## src/rtl/clk_pkg.sv

```systemverilog
// Shared state encoding and width helper for the digital-clock timebase/mode control.
package clk_pkg;

    typedef enum logic [1:0] {
        ST_RUN   = 2'b00,
        ST_SET_H = 2'b01,
        ST_SET_M = 2'b10
    } state_t;

    function automatic int unsigned cnt_w(input int unsigned n);
        return $clog2(n) + 32'd1;
    endfunction

endpackage

```

## src/rtl/div_strobe.sv

```systemverilog
// Divide-by-N event counter: STB is high for one CLK after every N-th EN cycle.
module div_strobe
    import clk_pkg::*;
#(
    parameter int unsigned N = 2
) (
    input  logic CLK,
    input  logic RSTN,
    input  logic EN,
    input  logic CLR,
    output logic STB
);

    localparam int unsigned W    = cnt_w(N);
    localparam logic [W-1:0] LAST = W'(N - 1);

    logic [W-1:0] cnt;

    // A wrap coinciding with CLR still strobes; callers gate EN when it must not.
    always_ff @(posedge CLK or negedge RSTN) begin
        if (!RSTN) begin
            cnt <= '0;
            STB <= 1'b0;
        end else begin
            STB <= EN && (cnt == LAST);
            if (CLR) begin
                cnt <= '0;
            end else if (EN) begin
                cnt <= (cnt == LAST) ? '0 : cnt + W'(1);
            end
        end
    end

endmodule

```

## src/rtl/tick_sched_ctrl.sv

```systemverilog
// Timebase strobes and RUN/SET mode FSM of the digital clock: 1 Hz ticks, scan
// strobes, blink phase and hour/minute increments with auto-repeat.
module tick_sched_ctrl
    import clk_pkg::*;
#(
    parameter int unsigned MS_PER_SEC = 1000,
    parameter int unsigned SCAN_MS    = 2,
    parameter int unsigned BLINK_MS   = 500,
    parameter int unsigned RPT_DLY_MS = 600,
    parameter int unsigned RPT_MS     = 150
) (
    input  logic       CLK,
    input  logic       RSTN,
    input  logic       CLK1M,
    input  logic       MODE_P,
    input  logic       UP_P,
    input  logic       UP_LVL,
    output logic       TICK_1HZ,
    output logic       SCAN_EN,
    output logic       BLINK,
    output logic [1:0] SET_SEL,
    output logic       INC_HOUR,
    output logic       INC_MIN
);

    localparam int unsigned RW = cnt_w(RPT_DLY_MS);
    localparam int unsigned IW = cnt_w(RPT_MS);

    state_t state, state_nx;

    logic          clk1m_d;
    logic          ms_t;
    logic          in_set;
    logic          enter_set_h;
    logic          leave_set;
    logic          up_acc;
    logic          ms_en;
    logic          ms_clr;
    logic          blink_en;
    logic          blink_clr;
    logic          blink_stb;
    logic          rpt_step;
    logic          rpt_armed;
    logic          rpt_fire;
    logic          inc_req;
    logic [RW-1:0] rpt_cnt;
    logic [IW-1:0] rpt_iv;
    logic          blink_q;
    logic          inc_hour_q;
    logic          inc_min_q;

    always_ff @(posedge CLK or negedge RSTN) begin
        if (!RSTN) begin
            clk1m_d <= 1'b0;
        end else begin
            clk1m_d <= CLK1M;
        end
    end

    always_ff @(posedge CLK or negedge RSTN) begin
        if (!RSTN) begin
            state <= ST_RUN;
        end else begin
            state <= state_nx;
        end
    end

    always_comb begin
        state_nx = state;
        if (MODE_P) begin
            case (state)
                ST_RUN:   state_nx = ST_SET_H;
                ST_SET_H: state_nx = ST_SET_M;
                default:  state_nx = ST_RUN;
            endcase
        end
    end

    always_comb begin
        ms_t        = CLK1M && !clk1m_d;
        in_set      = (state != ST_RUN);
        enter_set_h = MODE_P && (state == ST_RUN);
        leave_set   = MODE_P && (state == ST_SET_M);
        up_acc      = UP_P && !MODE_P && in_set;
        ms_en       = ms_t && (state == ST_RUN);
        ms_clr      = enter_set_h || leave_set;
        blink_clr   = enter_set_h || up_acc;
        blink_en    = ms_t && in_set && !blink_clr;
        rpt_step    = ms_t && UP_LVL && in_set;
        rpt_armed   = (rpt_cnt == RW'(RPT_DLY_MS));
        rpt_fire    = rpt_step && (rpt_armed ? (rpt_iv == IW'(RPT_MS - 1))
                                             : (rpt_cnt == RW'(RPT_DLY_MS - 1)));
        inc_req     = up_acc || (rpt_fire && !MODE_P);
    end

    div_strobe #(.N(MS_PER_SEC)) u_ms (
        .CLK  (CLK),
        .RSTN (RSTN),
        .EN   (ms_en),
        .CLR  (ms_clr),
        .STB  (TICK_1HZ)
    );

    div_strobe #(.N(SCAN_MS)) u_scan (
        .CLK  (CLK),
        .RSTN (RSTN),
        .EN   (ms_t),
        .CLR  (1'b0),
        .STB  (SCAN_EN)
    );

    div_strobe #(.N(BLINK_MS)) u_blink (
        .CLK  (CLK),
        .RSTN (RSTN),
        .EN   (blink_en),
        .CLR  (blink_clr),
        .STB  (blink_stb)
    );

    // Delay phase saturates at RPT_DLY_MS, then rpt_iv paces the repeats.
    always_ff @(posedge CLK or negedge RSTN) begin
        if (!RSTN) begin
            rpt_cnt <= '0;
            rpt_iv  <= '0;
        end else if (!in_set || !UP_LVL) begin
            rpt_cnt <= '0;
            rpt_iv  <= '0;
        end else if (rpt_step) begin
            if (!rpt_armed) begin
                rpt_cnt <= rpt_cnt + RW'(1);
            end else begin
                rpt_iv <= rpt_fire ? '0 : rpt_iv + IW'(1);
            end
        end
    end

    always_ff @(posedge CLK or negedge RSTN) begin
        if (!RSTN) begin
            blink_q    <= 1'b0;
            inc_hour_q <= 1'b0;
            inc_min_q  <= 1'b0;
        end else begin
            inc_hour_q <= inc_req && (state == ST_SET_H);
            inc_min_q  <= inc_req && (state == ST_SET_M);
            if (state_nx == ST_RUN) begin
                blink_q <= 1'b0;
            end else if (blink_clr) begin
                blink_q <= 1'b1;
            end else if (blink_stb) begin
                blink_q <= ~blink_q;
            end
        end
    end

    assign SET_SEL  = state;
    assign BLINK    = blink_q;
    assign INC_HOUR = inc_hour_q;
    assign INC_MIN  = inc_min_q;

endmodule
```

## config.mk

```make
export PLATFORM = ihp-sg13g2
export DESIGN_NAME = tick_sched_ctrl
export DESIGN_NICKNAME = d
export VERILOG_FILES = /design/src/rtl/clk_pkg.sv /design/src/rtl/div_strobe.sv /design/src/rtl/tick_sched_ctrl.sv
export SDC_FILE = /design/constraint.sdc
export NUM_CORES = 1
export LEC_CHECK = 0
export BUFFER_PORTS_ARGS = -buffer_cell sg13g2_buf_2
export CAP_MARGIN = 40
export CORE_AREA = 18 18 121 165
export CTS_BUF_LIST = sg13g2_buf_4 sg13g2_buf_8
export DETAILED_ROUTE_END_ITERATION = 10
export DIE_AREA = 0 0 139 183
export GPL_TIMING_DRIVEN = 0
export RECOVER_POWER = 100
export SLEW_MARGIN = 15
export SYNTH_ARGS = -nofsm -noshare
export SYNTH_HDL_FRONTEND = slang
export SYNTH_HIERARCHICAL = 1
export SYNTH_SLANG_ARGS = --single-unit
```

## constraint.sdc

```tcl
create_clock -name CLK -period 1.5 [get_ports CLK]
set_clock_uncertainty 0.15 [all_clocks]
set_input_delay 0.075 -clock CLK [delete_from_list [all_inputs] [get_ports CLK]]
set_output_delay 0.075 -clock CLK [all_outputs]
set_load 0.01 [all_outputs]
```

## ihp-sg13g2_excerpts/config.mk

```make
# From ihp-sg13g2/config.mk (excerpt)
# The design's config.mk overrides what is set with ?=.
export DONT_USE_CELLS += \
sg13g2_lgcp_1 \
sg13g2_sighold \
sg13g2_slgcp_1 \
sg13g2_dfrbp_2
export IO_PLACER_V ?= Metal2
export IO_PLACER_H ?= Metal3
export MIN_ROUTING_LAYER    ?= Metal2
export MAX_ROUTING_LAYER    ?= Metal5
```

## ihp-sg13g2_excerpts/tech.lef

```lef
# From ihp-sg13g2/lef/sg13g2_tech.lef (excerpt)
LAYER Metal2
  TYPE ROUTING ;
  DIRECTION VERTICAL ;
  PITCH 0.48 ;
  WIDTH 0.20 ;
END Metal2
LAYER Metal3
  TYPE ROUTING ;
  DIRECTION HORIZONTAL ;
  PITCH 0.42 ;
  WIDTH 0.20 ;
END Metal3
LAYER Metal4
  TYPE ROUTING ;
  DIRECTION VERTICAL ;
  PITCH 0.48 ;
  WIDTH 0.20 ;
END Metal4
LAYER Metal5
  TYPE ROUTING ;
  DIRECTION HORIZONTAL ;
  PITCH 0.42 ;
  WIDTH 0.20 ;
END Metal5
# From ihp-sg13g2/lef/sg13g2_stdcell.lef (excerpt)
SITE CoreSite
  CLASS CORE ;
  SIZE 0.48 BY 3.78 ;
END CoreSite
```

## ihp-sg13g2_excerpts/setRC.tcl

```tcl
# From ihp-sg13g2/setRC.tcl (excerpt)
# Resistance in kohm and capacitance in pF, per um of wire. Final timing uses extracted values instead.
set_layer_rc -layer Metal2 -resistance 2.53519E-03 -capacitance 1.69121E-04
set_layer_rc -layer Metal3 -resistance 1.54329E-03 -capacitance 1.82832E-04
set_layer_rc -layer Metal4 -resistance 6.31424E-04 -capacitance 1.66454E-04
set_layer_rc -layer Metal5 -resistance 6.84051E-04 -capacitance 8.57431E-05
set_wire_rc -signal -resistance 2.07259E-03 -capacitance 1.73072E-04
set_wire_rc -clock -resistance 2.48603E-03 -capacitance 1.44812E-04
```

## ihp-sg13g2_excerpts/cells.lib

```liberty
/* Parts of the Liberty data used for synthesis and timing (excerpt, values as in the source). It
   holds, for a selection of cell families, the type with the most total area after synthesis of run
   1. Some cells of the worst setup path after synthesis of run 1 are included. Some of that path's
   arcs have their delay table, with only the index points near the path's slews and loads. Of an
   arc's conditions, only those that set its delay on the path are kept. Everything else is left
   out. */
/* ihp-sg13g2/lib/sg13g2_stdcell_typ_1p20V_25C.lib */
library (sg13g2_stdcell_typ_1p20V_25C) {
  delay_model : table_lookup;
  capacitive_load_unit (1,pf);
  leakage_power_unit : "1pW";
  time_unit : "1ns";
  voltage_unit : "1V";
  input_threshold_pct_fall : 50;
  input_threshold_pct_rise : 50;
  nom_temperature : 25;
  nom_voltage : 1.2;
  output_threshold_pct_fall : 50;
  output_threshold_pct_rise : 50;
  slew_lower_threshold_pct_fall : 20;
  slew_lower_threshold_pct_rise : 20;
  slew_upper_threshold_pct_fall : 80;
  slew_upper_threshold_pct_rise : 80;
  operating_conditions (sg13g2_stdcell_typ_1p20V_25C) {
    process : 1;
    temperature : 25;
    voltage : 1.2;
  }
  lu_table_template (TIMING_DELAY_7x7ds1) {
    variable_1 : input_net_transition;
    variable_2 : total_output_net_capacitance;
  }
  cell (sg13g2_and4_1) {
    area : 14.5152;
    pin (X) {
      direction : "output";
      function : "(A*B*C*D)";
      max_capacitance : 0.3;
      timing () {
        related_pin : "D";
        timing_sense : positive_unate;
        timing_type : combinational;
        cell_rise (TIMING_DELAY_7x7ds1) {
          index_1 ("0.0966, 0.174, 0.3294");
          index_2 ("0.001, 0.0234");
          values ( \
            "0.167619, 0.250848", \
            "0.188147, 0.272422", \
            "0.219707, 0.306693" \
          );
        }
      }
    }
    pin (A) {
      direction : "input";
      capacitance : 0.00236977;
      rise_capacitance : 0.0023564;
      fall_capacitance : 0.00238314;
    }
    pin (B) {
      direction : "input";
      capacitance : 0.00249579;
      rise_capacitance : 0.00253026;
      fall_capacitance : 0.00246131;
    }
    pin (C) {
      direction : "input";
      capacitance : 0.00249119;
      rise_capacitance : 0.00253497;
      fall_capacitance : 0.00244741;
    }
    pin (D) {
      direction : "input";
      capacitance : 0.00249915;
      rise_capacitance : 0.00255237;
      fall_capacitance : 0.00244592;
    }
  }
  cell (sg13g2_buf_8) {
    area : 23.5872;
    pin (X) {
      direction : "output";
      function : "A";
      max_capacitance : 2.4;
      timing () {
        related_pin : "A";
        timing_sense : positive_unate;
        timing_type : combinational;
        cell_rise (TIMING_DELAY_7x7ds1) {
          index_1 ("0.0186, 0.0966");
          index_2 ("0.001, 0.1872");
          values ( \
            "0.0558704, 0.128711", \
            "0.0936785, 0.167695" \
          );
        }
      }
    }
    pin (A) {
      direction : "input";
      capacitance : 0.00856578;
      rise_capacitance : 0.00870885;
      fall_capacitance : 0.00842272;
    }
  }
  cell (sg13g2_dfrbpq_1) {
    area : 48.9888;
    cell_leakage_power : 510.516;
    pin (Q) {
      direction : "output";
      function : "IQ";
      max_capacitance : 0.3;
      timing () {
        related_pin : "CLK";
        timing_sense : non_unate;
        timing_type : rising_edge;
        cell_fall (TIMING_DELAY_7x7ds1) {
          index_1 ("0.0186, 0.0966");
          index_2 ("0.001, 0.0234");
          values ( \
            "0.154285, 0.209118", \
            "0.191894, 0.246853" \
          );
        }
      }
    }
    pin (CLK) {
      direction : "input";
      capacitance : 0.00276968;
      rise_capacitance : 0.00296935;
      fall_capacitance : 0.00253673;
    }
    pin (D) {
      direction : "input";
      capacitance : 0.00141962;
      rise_capacitance : 0.00140953;
      fall_capacitance : 0.00142972;
    }
    pin (RESET_B) {
      direction : "input";
      capacitance : 0.00508666;
      rise_capacitance : 0.00509659;
      fall_capacitance : 0.00507838;
    }
    ff (IQ,IQN) {
      clear : "RESET_B'";
      clocked_on : "CLK";
      next_state : "D";
    }
  }
  cell (sg13g2_nand3_1) {
    area : 9.072;
    pin (Y) {
      direction : "output";
      function : "!(A*B*C)";
      max_capacitance : 0.3;
      timing () {
        related_pin : "C";
        timing_sense : negative_unate;
        timing_type : combinational;
        cell_fall (TIMING_DELAY_7x7ds1) {
          index_1 ("0.0186, 0.0966, 0.174");
          index_2 ("0.001, 0.0234");
          values ( \
            "0.0571511, 0.192513", \
            "0.0828929, 0.223763", \
            "0.099889, 0.250183" \
          );
        }
      }
    }
    pin (A) {
      direction : "input";
      capacitance : 0.00287977;
      rise_capacitance : 0.00291574;
      fall_capacitance : 0.0028438;
    }
    pin (B) {
      direction : "input";
      capacitance : 0.00300949;
      rise_capacitance : 0.00311491;
      fall_capacitance : 0.00290407;
    }
    pin (C) {
      direction : "input";
      capacitance : 0.00297917;
      rise_capacitance : 0.00310025;
      fall_capacitance : 0.00285809;
    }
  }
  cell (sg13g2_nor2_1) {
    area : 7.2576;
    cell_leakage_power : 82.9235;
    pin (Y) {
      direction : "output";
      function : "!(A+B)";
      max_capacitance : 0.3;
    }
    pin (A) {
      direction : "input";
      capacitance : 0.00304068;
      rise_capacitance : 0.00301218;
      fall_capacitance : 0.00306918;
    }
    pin (B) {
      direction : "input";
      capacitance : 0.00291906;
      rise_capacitance : 0.00299277;
      fall_capacitance : 0.00284534;
    }
  }
  cell (sg13g2_o21ai_1) {
    area : 9.072;
    pin (Y) {
      direction : "output";
      function : "!((A1+A2)*B1)";
      max_capacitance : 0.3;
      timing () {
        related_pin : "B1";
        timing_sense : negative_unate;
        timing_type : combinational;
        when : "(!A1 * A2)";
        cell_rise (TIMING_DELAY_7x7ds1) {
          index_1 ("0.0186, 0.0966");
          index_2 ("0.001, 0.0234, 0.039");
          values ( \
            "0.0262113, 0.103863, 0.156151", \
            "0.049992, 0.147256, 0.200681" \
          );
        }
      }
    }
    pin (A1) {
      direction : "input";
      capacitance : 0.00337155;
      rise_capacitance : 0.00346418;
      fall_capacitance : 0.00327892;
    }
    pin (A2) {
      direction : "input";
      capacitance : 0.0033406;
      rise_capacitance : 0.00352754;
      fall_capacitance : 0.00315366;
    }
    pin (B1) {
      direction : "input";
      capacitance : 0.00320963;
      rise_capacitance : 0.00329962;
      fall_capacitance : 0.00311964;
    }
  }
  cell (sg13g2_xnor2_1) {
    area : 14.5152;
    cell_leakage_power : 194.767;
    pin (Y) {
      direction : "output";
      function : "!(A^B)";
      max_capacitance : 0.3;
    }
    pin (A) {
      direction : "input";
      capacitance : 0.00562179;
      rise_capacitance : 0.00565498;
      fall_capacitance : 0.0055886;
    }
    pin (B) {
      direction : "input";
      capacitance : 0.00508831;
      rise_capacitance : 0.00510961;
      fall_capacitance : 0.00506701;
    }
  }
}
```

**After elaboration in Yosys (flattened, before gate mapping)**

Index checks and enable logic that the tools add are counted.

- Bits of input ports: 6
- Flip-flop bits (word level): 52

- Add/sub/neg operators: 5
- Reductions and logical operators: 36
- Mux-type cells: 20
- Equality and inequality tests: 9
- Bitwise gates (word level): 1

Operators with widths:

| kind | count |
|---|---|
| two-way mux 11 bit | 6 |
| two-way mux 9 bit | 4 |
| == test 11 x 10 -> 1 bit, second input constant | 3 |
| two-way mux 10 bit | 3 |
| adder 11 x 1 -> 11 bit, second input constant | 2 |
| logical AND 1 bit | 17 |
| adder 10 x 1 -> 10 bit, second input constant | 1 |
| == test 10 x 9 -> 1 bit, second input constant | 1 |
| nonzero test 2 bit | 5 |
| adder 9 x 1 -> 9 bit, second input constant | 1 |
| == test 9 x 8 -> 1 bit, second input constant | 1 |
| logical NOT 1 bit | 5 |
| == test 2 x 1 -> 1 bit, second input constant | 2 |
| logical NOT 2 bit | 2 |
| logical OR 1 bit | 4 |
| two-way mux 1 bit | 4 |
| two-way mux 2 bit | 2 |
| one-hot mux 2 bit (2 select lines) | 1 |
| AND reduction 2 bit | 2 |
| nonzero test 3 bit | 1 |
| adder 2 x 1 -> 2 bit, second input constant | 1 |
| == test 2 bit, second input constant | 1 |
| inequality test 2 x 1 -> 1 bit, second input constant | 1 |
| inverter 1 bit | 1 |

**Depth between registers and ports, before layout**

Gate-level depths: netlist of run 1.

- Word-level depth: 9
- Depth in mapped cells: 9
- Depth with buffers taken out: 8

**Modules after synthesis**

The synthesis of run 1 kept the hierarchy.

By module, submodules not included:

| module | seq. area each (um^2) | cells an instance | area an instance (um^2) | times used |
|---|---|---|---|---|
| tick_sched_ctrl | 1,273.7 | 167 | 2,639.8 | 1 |
| div_strobe (u_ms) | 587.9 | 75 | 1,202.9 | 1 |
| div_strobe (u_blink) | 538.9 | 53 | 997.9 | 1 |
| div_strobe (u_scan) | 147.0 | 9 | 205.0 | 1 |

**Worst setup path before layout of run 1**

No wires, ideal clock.

- Path type: register to register
- Start point: register clk1m_d
- End point: register u_ms.cnt[7]
- Cell stages (with the launch flop): 9
- Setup slack: 0.017 ns
- Library setup time: 0.127 ns
- Period minus slack after synthesis: 1.483 ns
- Arrival time: 1.206 ns
- Path buffers: 1
- Data required time: 1.223 ns
- Cell sequence: dfrbpq_1 -> nand2b_2 -> inv_1 -> and2_1 -> and4_1 -> buf_8 -> nand3_1 -> or4_1 -> o21ai_1

- Longest elaborated chain between the ends: 4

Ends and longest elaborated chain:

| item | line | RTL |
|---|---|---|
| start, declared | tick_sched_ctrl.sv:31 | `logic clk1m_d;` |
| start signal, assigned | tick_sched_ctrl.sv:54 | `clk1m_d <= 1'b0;` |
| start signal, assigned | tick_sched_ctrl.sv:56 | `clk1m_d <= CLK1M;` |
| logical NOT 1 bit | tick_sched_ctrl.sv:80 | `ms_t = CLK1M && !clk1m_d;` |
| logical AND 1 bit | tick_sched_ctrl.sv:80 |  |
| via ms_t | tick_sched_ctrl.sv:32 | `logic ms_t;` |
| logical AND 1 bit | tick_sched_ctrl.sv:85 | `ms_en = ms_t && (state == ST_RUN);` |
| via ms_en | tick_sched_ctrl.sv:37 | `logic ms_en;` |
| nonzero test 2 bit (no line) | -- |  |
| end signal, assigned | div_strobe.sv:29 | `cnt <= (cnt == LAST) ? '0 : cnt + W'(1);` |
| end, declared | div_strobe.sv:17 | `logic [W-1:0] cnt;` |

The timed path passes the listed nets, and every way through them passes these cells.
A chain may end at the register's enable or synchronous reset.

**Worst setup path in the final report of run 1**

- Start point: register clk1m_d
- End point: register rpt_iv[6]

- Longest elaborated chain between the ends: 9
- Elaborated cells on any way between the ends: 11

Ends and longest elaborated chain:

| item | line | RTL |
|---|---|---|
| logical NOT 1 bit * | tick_sched_ctrl.sv:80 |  |
| logical AND 1 bit * | tick_sched_ctrl.sv:80 |  |
| logical AND 1 bit * (2 in series) | tick_sched_ctrl.sv:89 | `rpt_step = ms_t && UP_LVL && in_set;` |
| logical AND 1 bit | tick_sched_ctrl.sv:91 | `rpt_fire = rpt_step && (rpt_armed ? (rpt_iv == IW'(RPT_MS - 1))` |
| two-way mux 9 bit | tick_sched_ctrl.sv:132 | `rpt_iv <= rpt_fire ? '0 : rpt_iv + IW'(1);` |
| two-way mux 9 bit | tick_sched_ctrl.sv:129 | `if (!rpt_armed) begin` |
| two-way mux 9 bit | tick_sched_ctrl.sv:128 | `end else if (rpt_step) begin` |
| two-way mux 9 bit | tick_sched_ctrl.sv:125 | `end else if (!in_set \|\| !UP_LVL) begin` |
| end signal, assigned | tick_sched_ctrl.sv:132 |  |
| end, declared | tick_sched_ctrl.sv:47 | `logic [IW-1:0] rpt_iv;` |

Every way passes the cells marked *; elsewhere a longest branch is shown, timed or not. The select of a mux whose other input is x is not followed.

**Use of the excerpt's cells after synthesis of run 1**

Cells by type:

| library cell | count | total area (um^2) |
|---|---|---|
| dfrbpq_1 | 52 | 2,547.4 |
| nor2_1 | 39 | 283.0 |
| xnor2_1 | 16 | 232.2 |
| o21ai_1 | 17 | 154.2 |
| and4_1 | 9 | 130.6 |
| nand3_1 | 13 | 117.9 |
| buf_8 | 1 | 23.6 |
| types not in the excerpt (28) | 157 | 1,556.6 |
| all cells | 304 | 5,045.7 |

**Slew, load and delay along the worst setup path after synthesis of run 1**

No wires, ideal clock.

- Path type: register to register
- Clock arrival at the launching flip-flop: 0.0000 ns

Arc by arc:

| library cell | pins | edges | slew at the input (ns) | output load (pF) | arc delay (ns) | arrival at the output (ns) |
|---|---|---|---|---|---|---|
| dfrbpq_1 | CLK->Q | rise->fall | 0.0000 | 0.0022 | 0.1482 | 0.1482 |
| nand2b_2 | A_N->Y | fall->fall | 0.0178 | 0.0173 | 0.1209 | 0.2691 |
| inv_1 | A->Y | fall->rise | 0.0657 | 0.0286 | 0.1253 | 0.3943 |
| and2_1 | B->X | rise->rise | 0.1264 | 0.0257 | 0.1865 | 0.5808 |
| and4_1 | D->X | rise->rise | 0.1159 | 0.0087 | 0.2015 | 0.7823 |
| buf_8 | A->X | rise->rise | 0.0612 | 0.0230 | 0.0852 | 0.8675 |
| nand3_1 | C->Y | rise->fall | 0.0269 | 0.0081 | 0.1028 | 0.9703 |
| or4_1 | C->X | fall->fall | 0.0978 | 0.0031 | 0.2004 | 1.1707 |
| o21ai_1 | B1->Y | fall->rise | 0.0427 | 0.0014 | 0.0351 | 1.2058 |

- Arrival time: 1.2058 ns
- Data required time: 1.2232 ns
- Setup slack: 0.0174 ns

==> results.toml, run 1 <==
[power]
p_leak_nw = 585
combPwrFrac_pct = 13.0
clockPowerShare_pct = 24.4
switching_share_pct = 20.0
netSwitchingPower_w = 0.000656
seq_power_share_pct = 62.6
power_w = 0.00328
ir_drop_mv = 3.92
power.internal_w = 0.00262
p_per_area_nw_per_um2 = 566

[place]
placed_cell_area_um2 = 5280
portBuffers = 11
hpwl_um = 6010
dp_slack_ps = -259
gp_congestion = 0.474

[detailed_routing]
drc = 0
metal4RoutedLength_um = 407
wl_metal2_um = 4780
dr_wl_metal3_um = 3340
vias = 2383
first_pass_iters = 4
wire_per_inst_um = 23.4
routed_via_density = 6.53
drt_iter0_drc = 177
ant_nets = 0
wl_um = 8530
dr.max_layer_used = "Metal4"

[timing]
drv_slew = 0
worst_pin_slew_ps = 387
max_freq_ghz = 0.701
relSlewSlack_pct = 84.6
fin_ws_ps = 74.3
period_minus_slack_ps = 1430
setup_viol = 0
whs_ps = 43.0
hold_viol = 0
timing.final.crit_share_pct = 95.0
drv_fanout = 0

[cells_and_area]
syn_to_final_growth_pct = 14.7
antenna_cells = 0
nets = 369
drive_gt1_share_pct = 12.3
stdcell_area_um2 = 5790

[global_route]
grt_max_degree = 9
track_usage_pct = 4.88
grt_pass1_vias = 2364
antenna_found_initial = 0
globalRouteOverflowTotal = 0
grt_pass1_wl_um = 14300

[synth]
yosysTopAreaCell = "dfrbpq_1"
netlist.area_leader.share_pct = 50.5
yosysSeqAreaShare_pct = 50.5
synth_area_leaders = "dfrbpq_1, nor2_1, xnor2_1, nand2_1, o21ai_1"
syn_inst = 304
synth.distinct_cells = 35
avgSynthCellArea_um2 = 16.6
synth_ff_type = "dfrbpq_1"
synth_seq_cells = 52
synthesis.area_um2 = 5050
ys_warn_count = 6

[min_path]
hold_path_depth = 5
min_path_type = "primary input to register"

[worst_setup_path]
worstPathRequired_ps = 1390
cp-start-kind = "register"
cp_max_fo = 4
arrival_ps = 1310
endpoint_kind = "register"
crit_type = "register to register"
rr_worst_depth = 7

[floorplanning]
dieArea_um2 = 25400
tap_cells = 0
die_y_um = 183
initial_core_util_pct = 34.2
die-width_um = 139
io_pins = 13
core_area_um2 = 14800
num_rows = 38

[clock_network]
cts_tree = "done"
clockRootBuffer = "buf_8"
clockBufferDepth = 2
cts_buffers = 9
cts.reportedPaths.clkPinSlew_ps = 30
htree_levels = 3
cts_sinks = 52
clkLatencyLatePin_ps = 180

[status]
status = "finished clean"

[flow_run]
cap_violations = 0
-- cells in the final DEF, fill, tap and decap left out, types with 9 or more instances in the layout --
master    instances
dfrbpq_1         48
buf_1            37
nor2_1           36
nand2_1          23
inv_1            18
o21ai_1          17
xnor2_1          16
buf_8            15
nand4_1          14
nand3_1          13
a21oi_1          11
and2_1           10
xor2_1           10
and4_1            9
buf_2             9
-- power groups by stage --
stage	Clock (W)	Sequential, W	Combinational (W)
after floorplan	0	0.00206	0.000211
final	0.000799	0.00205	0.000427
after global routing	0.000866	0.00206	0.000478
after CTS	0.000819	0.00205	0.000388
after global placement	0	0.00206	0.000329
after detailed placement	0	0.00206	0.000362
-- sequential cells by signal, summed over array words and instances, names as in the netlist, 2 cells and up --
signal	cells
rpt_cnt	11
u_ms/cnt	11
u_blink/cnt	10
rpt_iv	9
SET_SEL	2
u_scan/cnt	2
-- path summary, 6_finish.rpt --
kind	slack (ps)	end	startpoint
setup / recovery	70	rpt_iv[6]$_DFFE_PN0P_	clk1m_d$_DFF_PN0_
hold / removal	40	u_scan/cnt[0]$_DFFE_PN0P_	CLK1M
setup reg to reg	70	rpt_iv[6]$_DFFE_PN0P_	clk1m_d$_DFF_PN0_
hold reg to reg	110	u_scan/STB$_DFF_PN0_	u_scan/cnt[1]$_DFFE_PN0P_
max in group asynchronous	580	u_ms/STB$_DFF_PN0_	RSTN
min in group asynchronous	240	rpt_iv[3]$_DFFE_PN0P_	RSTN
-- metal layers --
layer	vias to the layer above	GRT usage, %
Metal5	-	0
Metal2	1083	13.9
Metal3	80	6.61
Metal1	1220	-
Metal4	0	0
-- synth_stat cells (9+ instances only) --
cell      count
a21oi_1      12
and2_1       11
and4_1        9
dfrbpq_1     52
inv_1        16
nand2_1      23
nand3_1      13
nand4_1      14
nor2_1       39
nor3_1        9
o21ai_1      17
xnor2_1      16
xor2_1       10
-- kinds of logic (layout without fill, tap and decap cells) --
group	Yosys count	after routing	share of synthesized area, %
other	1	2	0.144
DFF	52	52	50.5
and+or+nand+nor	156	156	29.0
buffers and inverters	24	84	3.38
AOI/OAI and AO/OA	45	45	9.49
xor gates and xnor gates	26	26	7.48
-- repair_timing --
item,in CTS,in global routing
pin swaps,0,9
endpoints found under the hold margin,3,0
setup buffers,5,11
setup endpoints to repair,18,17
hold buffers,3,0
gates resized for setup,13,18
-- critical path: stages, from the launching register on --
cell	delay (ps)
dfrbpq_1	170
nand2b_2	130
buf_2	100
nor4_2	170
a21oi_2	120
buf_2	110
or4_1	200
a221oi_1	130
-- metrics by stage --
step                utilization [%]  setup TNS (ps)  std cells
finish                         39.2               0        365
global route                   39.2           -14.9        365
CTS                            38.2           -21.2        354
detailed placement             35.8           -1910        333
global placement               34.9            -928        316
floorplan                         -               0        305
-- cell type report --
cell class	count	area, µm²
fill	922	8970
sequential	52	2550
multi-input combinational	227	2350
timing repair buffer	47	448
clock buffer	9	212
inverter	16	94.3
buffer	8	92.5
clock inverter	4	21.8
tie	2	14.5
(Power assumes the default switching activity.)
==> run 2, diff against run 1 <==
--- a/config.mk
+++ b/config.mk
@@ -7,14 +7,13 @@
 export LEC_CHECK = 0
 export BUFFER_PORTS_ARGS = -buffer_cell sg13g2_buf_2
 export CAP_MARGIN = 40
-export CORE_AREA = 18 18 121 165
+export CORE_AREA = 18 18 120 163
 export CTS_BUF_LIST = sg13g2_buf_4 sg13g2_buf_8
 export DETAILED_ROUTE_END_ITERATION = 10
-export DIE_AREA = 0 0 139 183
+export DIE_AREA = 0 0 138 181
 export GPL_TIMING_DRIVEN = 0
 export RECOVER_POWER = 100
 export SLEW_MARGIN = 15
 export SYNTH_ARGS = -nofsm -noshare
 export SYNTH_HDL_FRONTEND = slang
-export SYNTH_HIERARCHICAL = 1
 export SYNTH_SLANG_ARGS = --single-unit
==> run 2 against run 1 <==
Effect of this change:
- die area is 1.8% lower
- worst hold slack worse by 22 ps
- synthesized area shrank 2.8%
- combinational power up 11%
- total power up 1.8%
- highest routed layer unchanged
- register-to-register slack gained 30 ps
- design area is 5.5% lower
- sequential cell count is the same
- sequential power barely moved
- maximum frequency rose by 1.9%
- global-route usage shrank 0.27 points
- routed wire length decreased by 7.2%
==> results.toml, run 2 <==
[global_route]
grt-busiest-layer = "Metal2"
grt_pass1_wl_um = 13400
grtUsagemetal4_pct = 0.130
grt_pass1_vias = 2216
track_usage_pct = 4.61
grtUsagemetal3_pct = 6.49
use_metal2_pct = 12.6
antenna_found_initial = 0
grt_max_degree = 9
globalRouteOverflowTotal = 0

[place]
hpwl_um = 5800
portBuffers = 11
gp_congestion = 0.456
placed_cell_area_um2 = 5130

[synth]
synth_mux_area_share_pct = 0.740
netlist.area_leader.share_pct = 52.0
synthSimpleGateAreaFrac_pct = 26.3
synth_seq_cells = 52
netlist_top_cells_count = "dfrbpq_1, nor2_1, nand2_1"
syn-num-nets = 298
avgSynthCellArea_um2 = 16.8
synth_xor_area_share_pct = 7.40
synth_ff_type = "dfrbpq_1"
syn_inst = 292
yosysTopAreaCell = "dfrbpq_1"
synthesis.area_um2 = 4900
yosysSeqAreaShare_pct = 52.0
ys_warn_count = 1
synth.distinct_cells = 32
synth_compound_area_share_pct = 10.8
synth_most_common_cell = "dfrbpq_1"
synth_comb_area_leader = "simple AND/OR/NAND/NOR gates"
synth_area_leaders = "dfrbpq_1, xnor2_1, nor2_1, nand2_1, o21ai_1"

[timing]
max_freq_ghz = 0.715
rsz0062_at_grt = "no"
period_minus_slack_ps = 1400
worst_pin_slew_ps = 246
relSlewSlack_pct = 90.2
setup_tns_ps = 0
whs_ps = 20.8
drv_slew = 0
setup_viol = 0
drv_fanout = 0
hold_viol = 0
timing.final.crit_share_pct = 93.3

[detailed_routing]
routed_via_density = 6.55
wl_um = 7910
wire_per_inst_um = 23.1
vias = 2241
first_pass_iters = 4
ant_nets = 0
drt_iter0_drc = 185
drc = 0

[worst_setup_path]
arrival_ps = 1300
ff2ff_setup_slack_ps = 100
cp_max_fo = 8
critical_path.cell_chain = "buf_4 -> or2_1 -> buf_4 -> buf_4 -> a22oi_1 -> buf_2 -> a21o_1 -> or3_1 -> a21oi_1"
crit_type = "register to register"
slowest_delay_ps = 180
crit_top_cell = "buf_4"
cp_slowest_cell = "dfrbpq_1"
cp-start-kind = "register"
endpoint_kind = "register"
worstPathRequired_ps = 1400

[cells_and_area]
antenna_cells = 0
final_common_cell = "dfrbpq_1"
stdcell_area_um2 = 5470
drive_gt1_share_pct = 8.77
top_regs = "rpt_cnt (11), u_ms.cnt (11), u_blink.cnt (10)"
utilization_pct = 37.4
final_cell_mix = "dfrbpq_1, nor2_1, buf_1"
nets = 346
fillerInstances = 940
syn_to_final_growth_pct = 11.5

[power]
ir_drop_mv = 6.50
power_w = 0.00334
p_per_area_nw_per_um2 = 611
p_leak_nw = 589

[status]
status = "finished clean"

[clock_network]
htree_levels = 3
clockBufferDepth = 2
cts_sinks = 52
clockRootBuffer = "buf_8"
cts.reportedPaths.clkPinSlew_ps = 30
cts_buffers = 9
cts_tree = "done"
clkLatencyLatePin_ps = 180

[floorplanning]
num_rows = 38
dieArea_um2 = 25000
die-width_um = 138
die_y_um = 181
initial_core_util_pct = 33.5
io_pins = 13
core_area_um2 = 14600
tap_cells = 0

[flow_run]
cap_violations = 0

[min_path]
min_path_type = "primary input to register"
-- run 2: logic make-up after synthesis --
group / count (synthesis)
buf+inv: 19
mux: 2
simple gates: 141
flops: 52
compound gates: 53
xor+xnor: 25
-- run 2: cell type report --
class,count,area (µm²),share of cell area [%]
buffer,8,76.2,1.39
clock buffer,9,212,3.88
clock inverter,4,21.8,0.398
inverter,11,59.9,1.10
multi-input combinational,221,2240,40.9
sequential,52,2550,46.6
timing repair buffer,37,312,5.71
-- run 2: repair_timing --
item,4_1_cts,5_1_grt
gates cloned,0,0
endpoints found under the hold margin,3,0
pin swaps,3,3
gates resized for setup,6,6
hold buffers,2,0
setup endpoints to repair,19,23
setup buffers,4,3
-- run 2: routing by layer --
layer	part of all wire, %	routed length, µm
Metal2	56	4470
Metal3	40	3170
Metal4	3.4	266
Metal5	0	0
-- run 2: final timing paths --
check,from,to,cells past startpoint
setup / recovery,SET_SEL[0]$_DFF_PN0_,u_blink.cnt[7]$_DFFE_PN0P_,9
hold / removal,MODE_P,u_blink.STB$_DFF_PN0_,3
setup reg to reg,SET_SEL[0]$_DFF_PN0_,u_blink.cnt[7]$_DFFE_PN0P_,9
hold reg to reg,u_scan.cnt[1]$_DFFE_PN0P_,u_scan.STB$_DFF_PN0_,1
max in group asynchronous,RSTN,u_ms.cnt[5]$_DFFE_PN0P_,3
min in group asynchronous,RSTN,rpt_iv[8]$_DFFE_PN0P_,2
-- run 2: stage by stage --
stage / setup slack, ps / instances
3_3_place_gp: 64.9 / 303
6_report: 101 / 342
3_5_place_dp: -183 / 320
2_1_floorplan: 230 / 292
4_1_cts: 10.2 / 339
5_1_grt: 3.27 / 342
-- run 2: worst max-delay path, delay by kind of cell (launching register included) --
family	cells	cell delay [ps]
buf+inv	4	430
compound gates	3	280
simple gates	2	220
flops	1	180
-- run 2: report_power, final --
part | switching [W] | internal (W) | total [W]
sequential | 0.0000572 | 0.00201 | 0.00207
combinational | 0.000289 | 0.000188 | 0.000476
clock | 0.000340 | 0.000450 | 0.000790
==> run 3, diff against run 2 <==
--- a/config.mk
+++ b/config.mk
@@ -13,7 +13,6 @@
 export DIE_AREA = 0 0 138 181
 export GPL_TIMING_DRIVEN = 0
 export RECOVER_POWER = 100
-export SLEW_MARGIN = 15
 export SYNTH_ARGS = -nofsm -noshare
 export SYNTH_HDL_FRONTEND = slang
 export SYNTH_SLANG_ARGS = --single-unit
==> constraint.sdc (replaced) <==
create_clock -name CLK -period 1.7 [get_ports CLK]
set_clock_uncertainty 0.15 [all_clocks]
set_input_delay 0.085 -clock CLK [delete_from_list [all_inputs] [get_ports CLK]]
set_output_delay 0.085 -clock CLK [all_outputs]
set_load 0.01 [all_outputs]
==> run 3 against run 2 <==
Effect of this change:
- clock-buffer cell count unchanged
- largest cell class unchanged
- non-clock buffer count unchanged
- routed wire length decreased by 0.56%
- die area unchanged
- total power decreased by 12%
- register-to-register slack improved by 70 ps
- worst setup slack improved by 1.4 ps
- largest power group unchanged
- critical path depth increased by 1
- clock power decreased by 12%
- global-route usage about the same
- final cell count unchanged
==> results.toml, run 3 (synthesized netlist as in run 2, its figures left out) <==
[place]
hpwl_um = 5800
portBuffers = 11
dp_cells = 320
gp_congestion = 0.456

[timing]
max_freq_ghz = 0.626
hold_viol = 0
timing.final.crit_share_pct = 94.0
relSlewSlack_pct = 88.3
setup_tns_ps = 0
period_minus_slack_ps = 1600
worst_pin_slew_ps = 294
rsz0062_at_grt = "no"
setup_viol = 0
drv_slew = 0
drv_fanout = 0

[worst_setup_path]
critical_path_buf_inv_count = 5
cp_slowest_cell = "dlygate4sd3_1"
cp.depth = 10
critical_path.cell_chain = "dlygate4sd3_1 -> buf_2 -> nor2b_1 -> buf_2 -> buf_1 -> o21ai_1 -> buf_2 -> nor3_1 -> xnor2_1 -> nor2_1"
endpoint_kind = "register"
arrival_ps = 1500
cp-start-kind = "primary input"
cp_max_fo = 8
slowest_delay_ps = 350
crit_top_cell = "buf_2"
rr_worst_depth = 8
crit_family = "buffers and inverters"
worstPathRequired_ps = 1600
crit_type = "primary input to register"

[power]
switching_share_pct = 20.4
p_per_area_nw_per_um2 = 536
seq_power_share_pct = 62.5
clockPowerShare_pct = 23.7
p_leak_nw = 590
combPwrFrac_pct = 13.9
power.internal_w = 0.00233
netSwitchingPower_w = 0.000599
ir_drop_mv = 4.39

[detailed_routing]
routed_via_density = 6.53
drc = 0
wl_um = 7860
wire_per_inst_um = 23.0
ant_nets = 0
vias = 2233
drt_iter0_drc = 179
first_pass_iters = 4

[min_path]
min_path_type = "primary input to register"
hold_path_depth = 3

[floorplanning]
dieArea_um2 = 25000
initial_core_util_pct = 33.5
die-width_um = 138
io_pins = 13
die_y_um = 181
core_area_um2 = 14600
tap_cells = 0
num_rows = 38

[global_route]
globalRouteOverflowTotal = 0
grtUsagemetal3_pct = 6.46
grt-busiest-layer = "Metal2"
use_metal2_pct = 12.5
grtUsagemetal4_pct = 0.130
grt_max_degree = 9
grt_pass1_wl_um = 13300
track_usage_pct = 4.58
grt_pass1_vias = 2194
antenna_found_initial = 0

[status]
status = "finished clean"

[cells_and_area]
drive_gt1_share_pct = 8.77
final_common_cell = "dfrbpq_1"
syn_to_final_growth_pct = 11.3
antenna_cells = 0
final_cells = 342
nets = 346
top_regs = "rpt_cnt (11), u_ms.cnt (11), u_blink.cnt (10)"
final_cell_mix = "dfrbpq_1, nor2_1, buf_1"

[clock_network]
cts.reportedPaths.clkPinSlew_ps = 30
cts_buffers = 9
cts_sinks = 52
htree_levels = 3
clockRootBuffer = "buf_8"
cts_tree = "done"
clockBufferDepth = 2
clkLatencyLatePin_ps = 170

[flow_run]
cap_violations = 0
==> run 3: routing by layer <==
layer / wire length (µm) / vias to the layer above / part of all wire, %
Metal4: 414 / 0 / 5.3
Metal3: 3110 / 71 / 40
Metal2: 4340 / 1005 / 55
Metal1: - / 1157 / -
Metal5: 0 / - / 0
==> run 3: path summary, 6_finish.rpt <==
| kind | to | slack (ps) | start |
|---|---|---|---|
| hold / removal | u_blink.STB$_DFF_PN0_ | 20 | MODE_P |
| setup / recovery | rpt_cnt[8]$_DFFE_PN0P_ | 100 | CLK1M |
| max in group asynchronous | u_ms.cnt[5]$_DFFE_PN0P_ | 1010 | RSTN |
| setup reg to reg | u_ms.cnt[8]$_DFFE_PN0P_ | 170 | SET_SEL[0]$_DFF_PN0_ |
| min in group asynchronous | rpt_iv[8]$_DFFE_PN0P_ | 70 | RSTN |
| hold reg to reg | u_scan.STB$_DFF_PN0_ | 100 | u_scan.cnt[1]$_DFFE_PN0P_ |
==> run 3: repair_timing <==
action,4_1_cts,5_1_grt
setup buffers,0,7
hold buffers,2,0
hold endpoints to repair,3,0
gates resized for setup,0,7
setup endpoints to repair,0,21
==> run 3: worst min-delay path, stage by stage <==
cell	delay [ps]
buf_4	70
nor2b_1	50
a21oi_1	70
==> run 3: layout make-up <==
class	count	area, µm²
Clock buffer	9	212
Timing Repair Buffer	37	299
Buffer	8	78.0
Inverter	11	59.9
Clock inverter	4	21.8
Fill cell	937	9160
Sequential cell	52	2550
Multi-Input combinational cell	221	2240
==> run 3: power groups by stage <==
stage | clock [W] | sequential (W) | combinational (W)
floorplan | 0 | 0.00185 | 0.000232
global placement | 0 | 0.00186 | 0.000351
detailed placement | 0 | 0.00185 | 0.000396
CTS | 0.000716 | 0.00183 | 0.000402
global route | 0.000757 | 0.00184 | 0.000455
finish | 0.000693 | 0.00183 | 0.000406
==> run 3: stage by stage <==
| stage | total power, W | worst slack, ps | hold WS (ps) | util, % | area [µm²] |
|---|---|---|---|---|---|
| after detailed placement | 0.00224 | 16.5 | 38.7 | 35.1 | 5130 |
| after CTS | 0.00295 | 7.10 | 21.7 | 36.9 | 5390 |
| after global routing | 0.00305 | 5.35 | 29.4 | 37.3 | 5460 |
| after global placement | 0.00221 | 265 | 39.8 | 34.2 | 5000 |
| final | 0.00293 | 102 | 22.4 | 37.3 | 5460 |
| after floorplan | 0.00208 | 430 | -32.8 | - | 4900 |
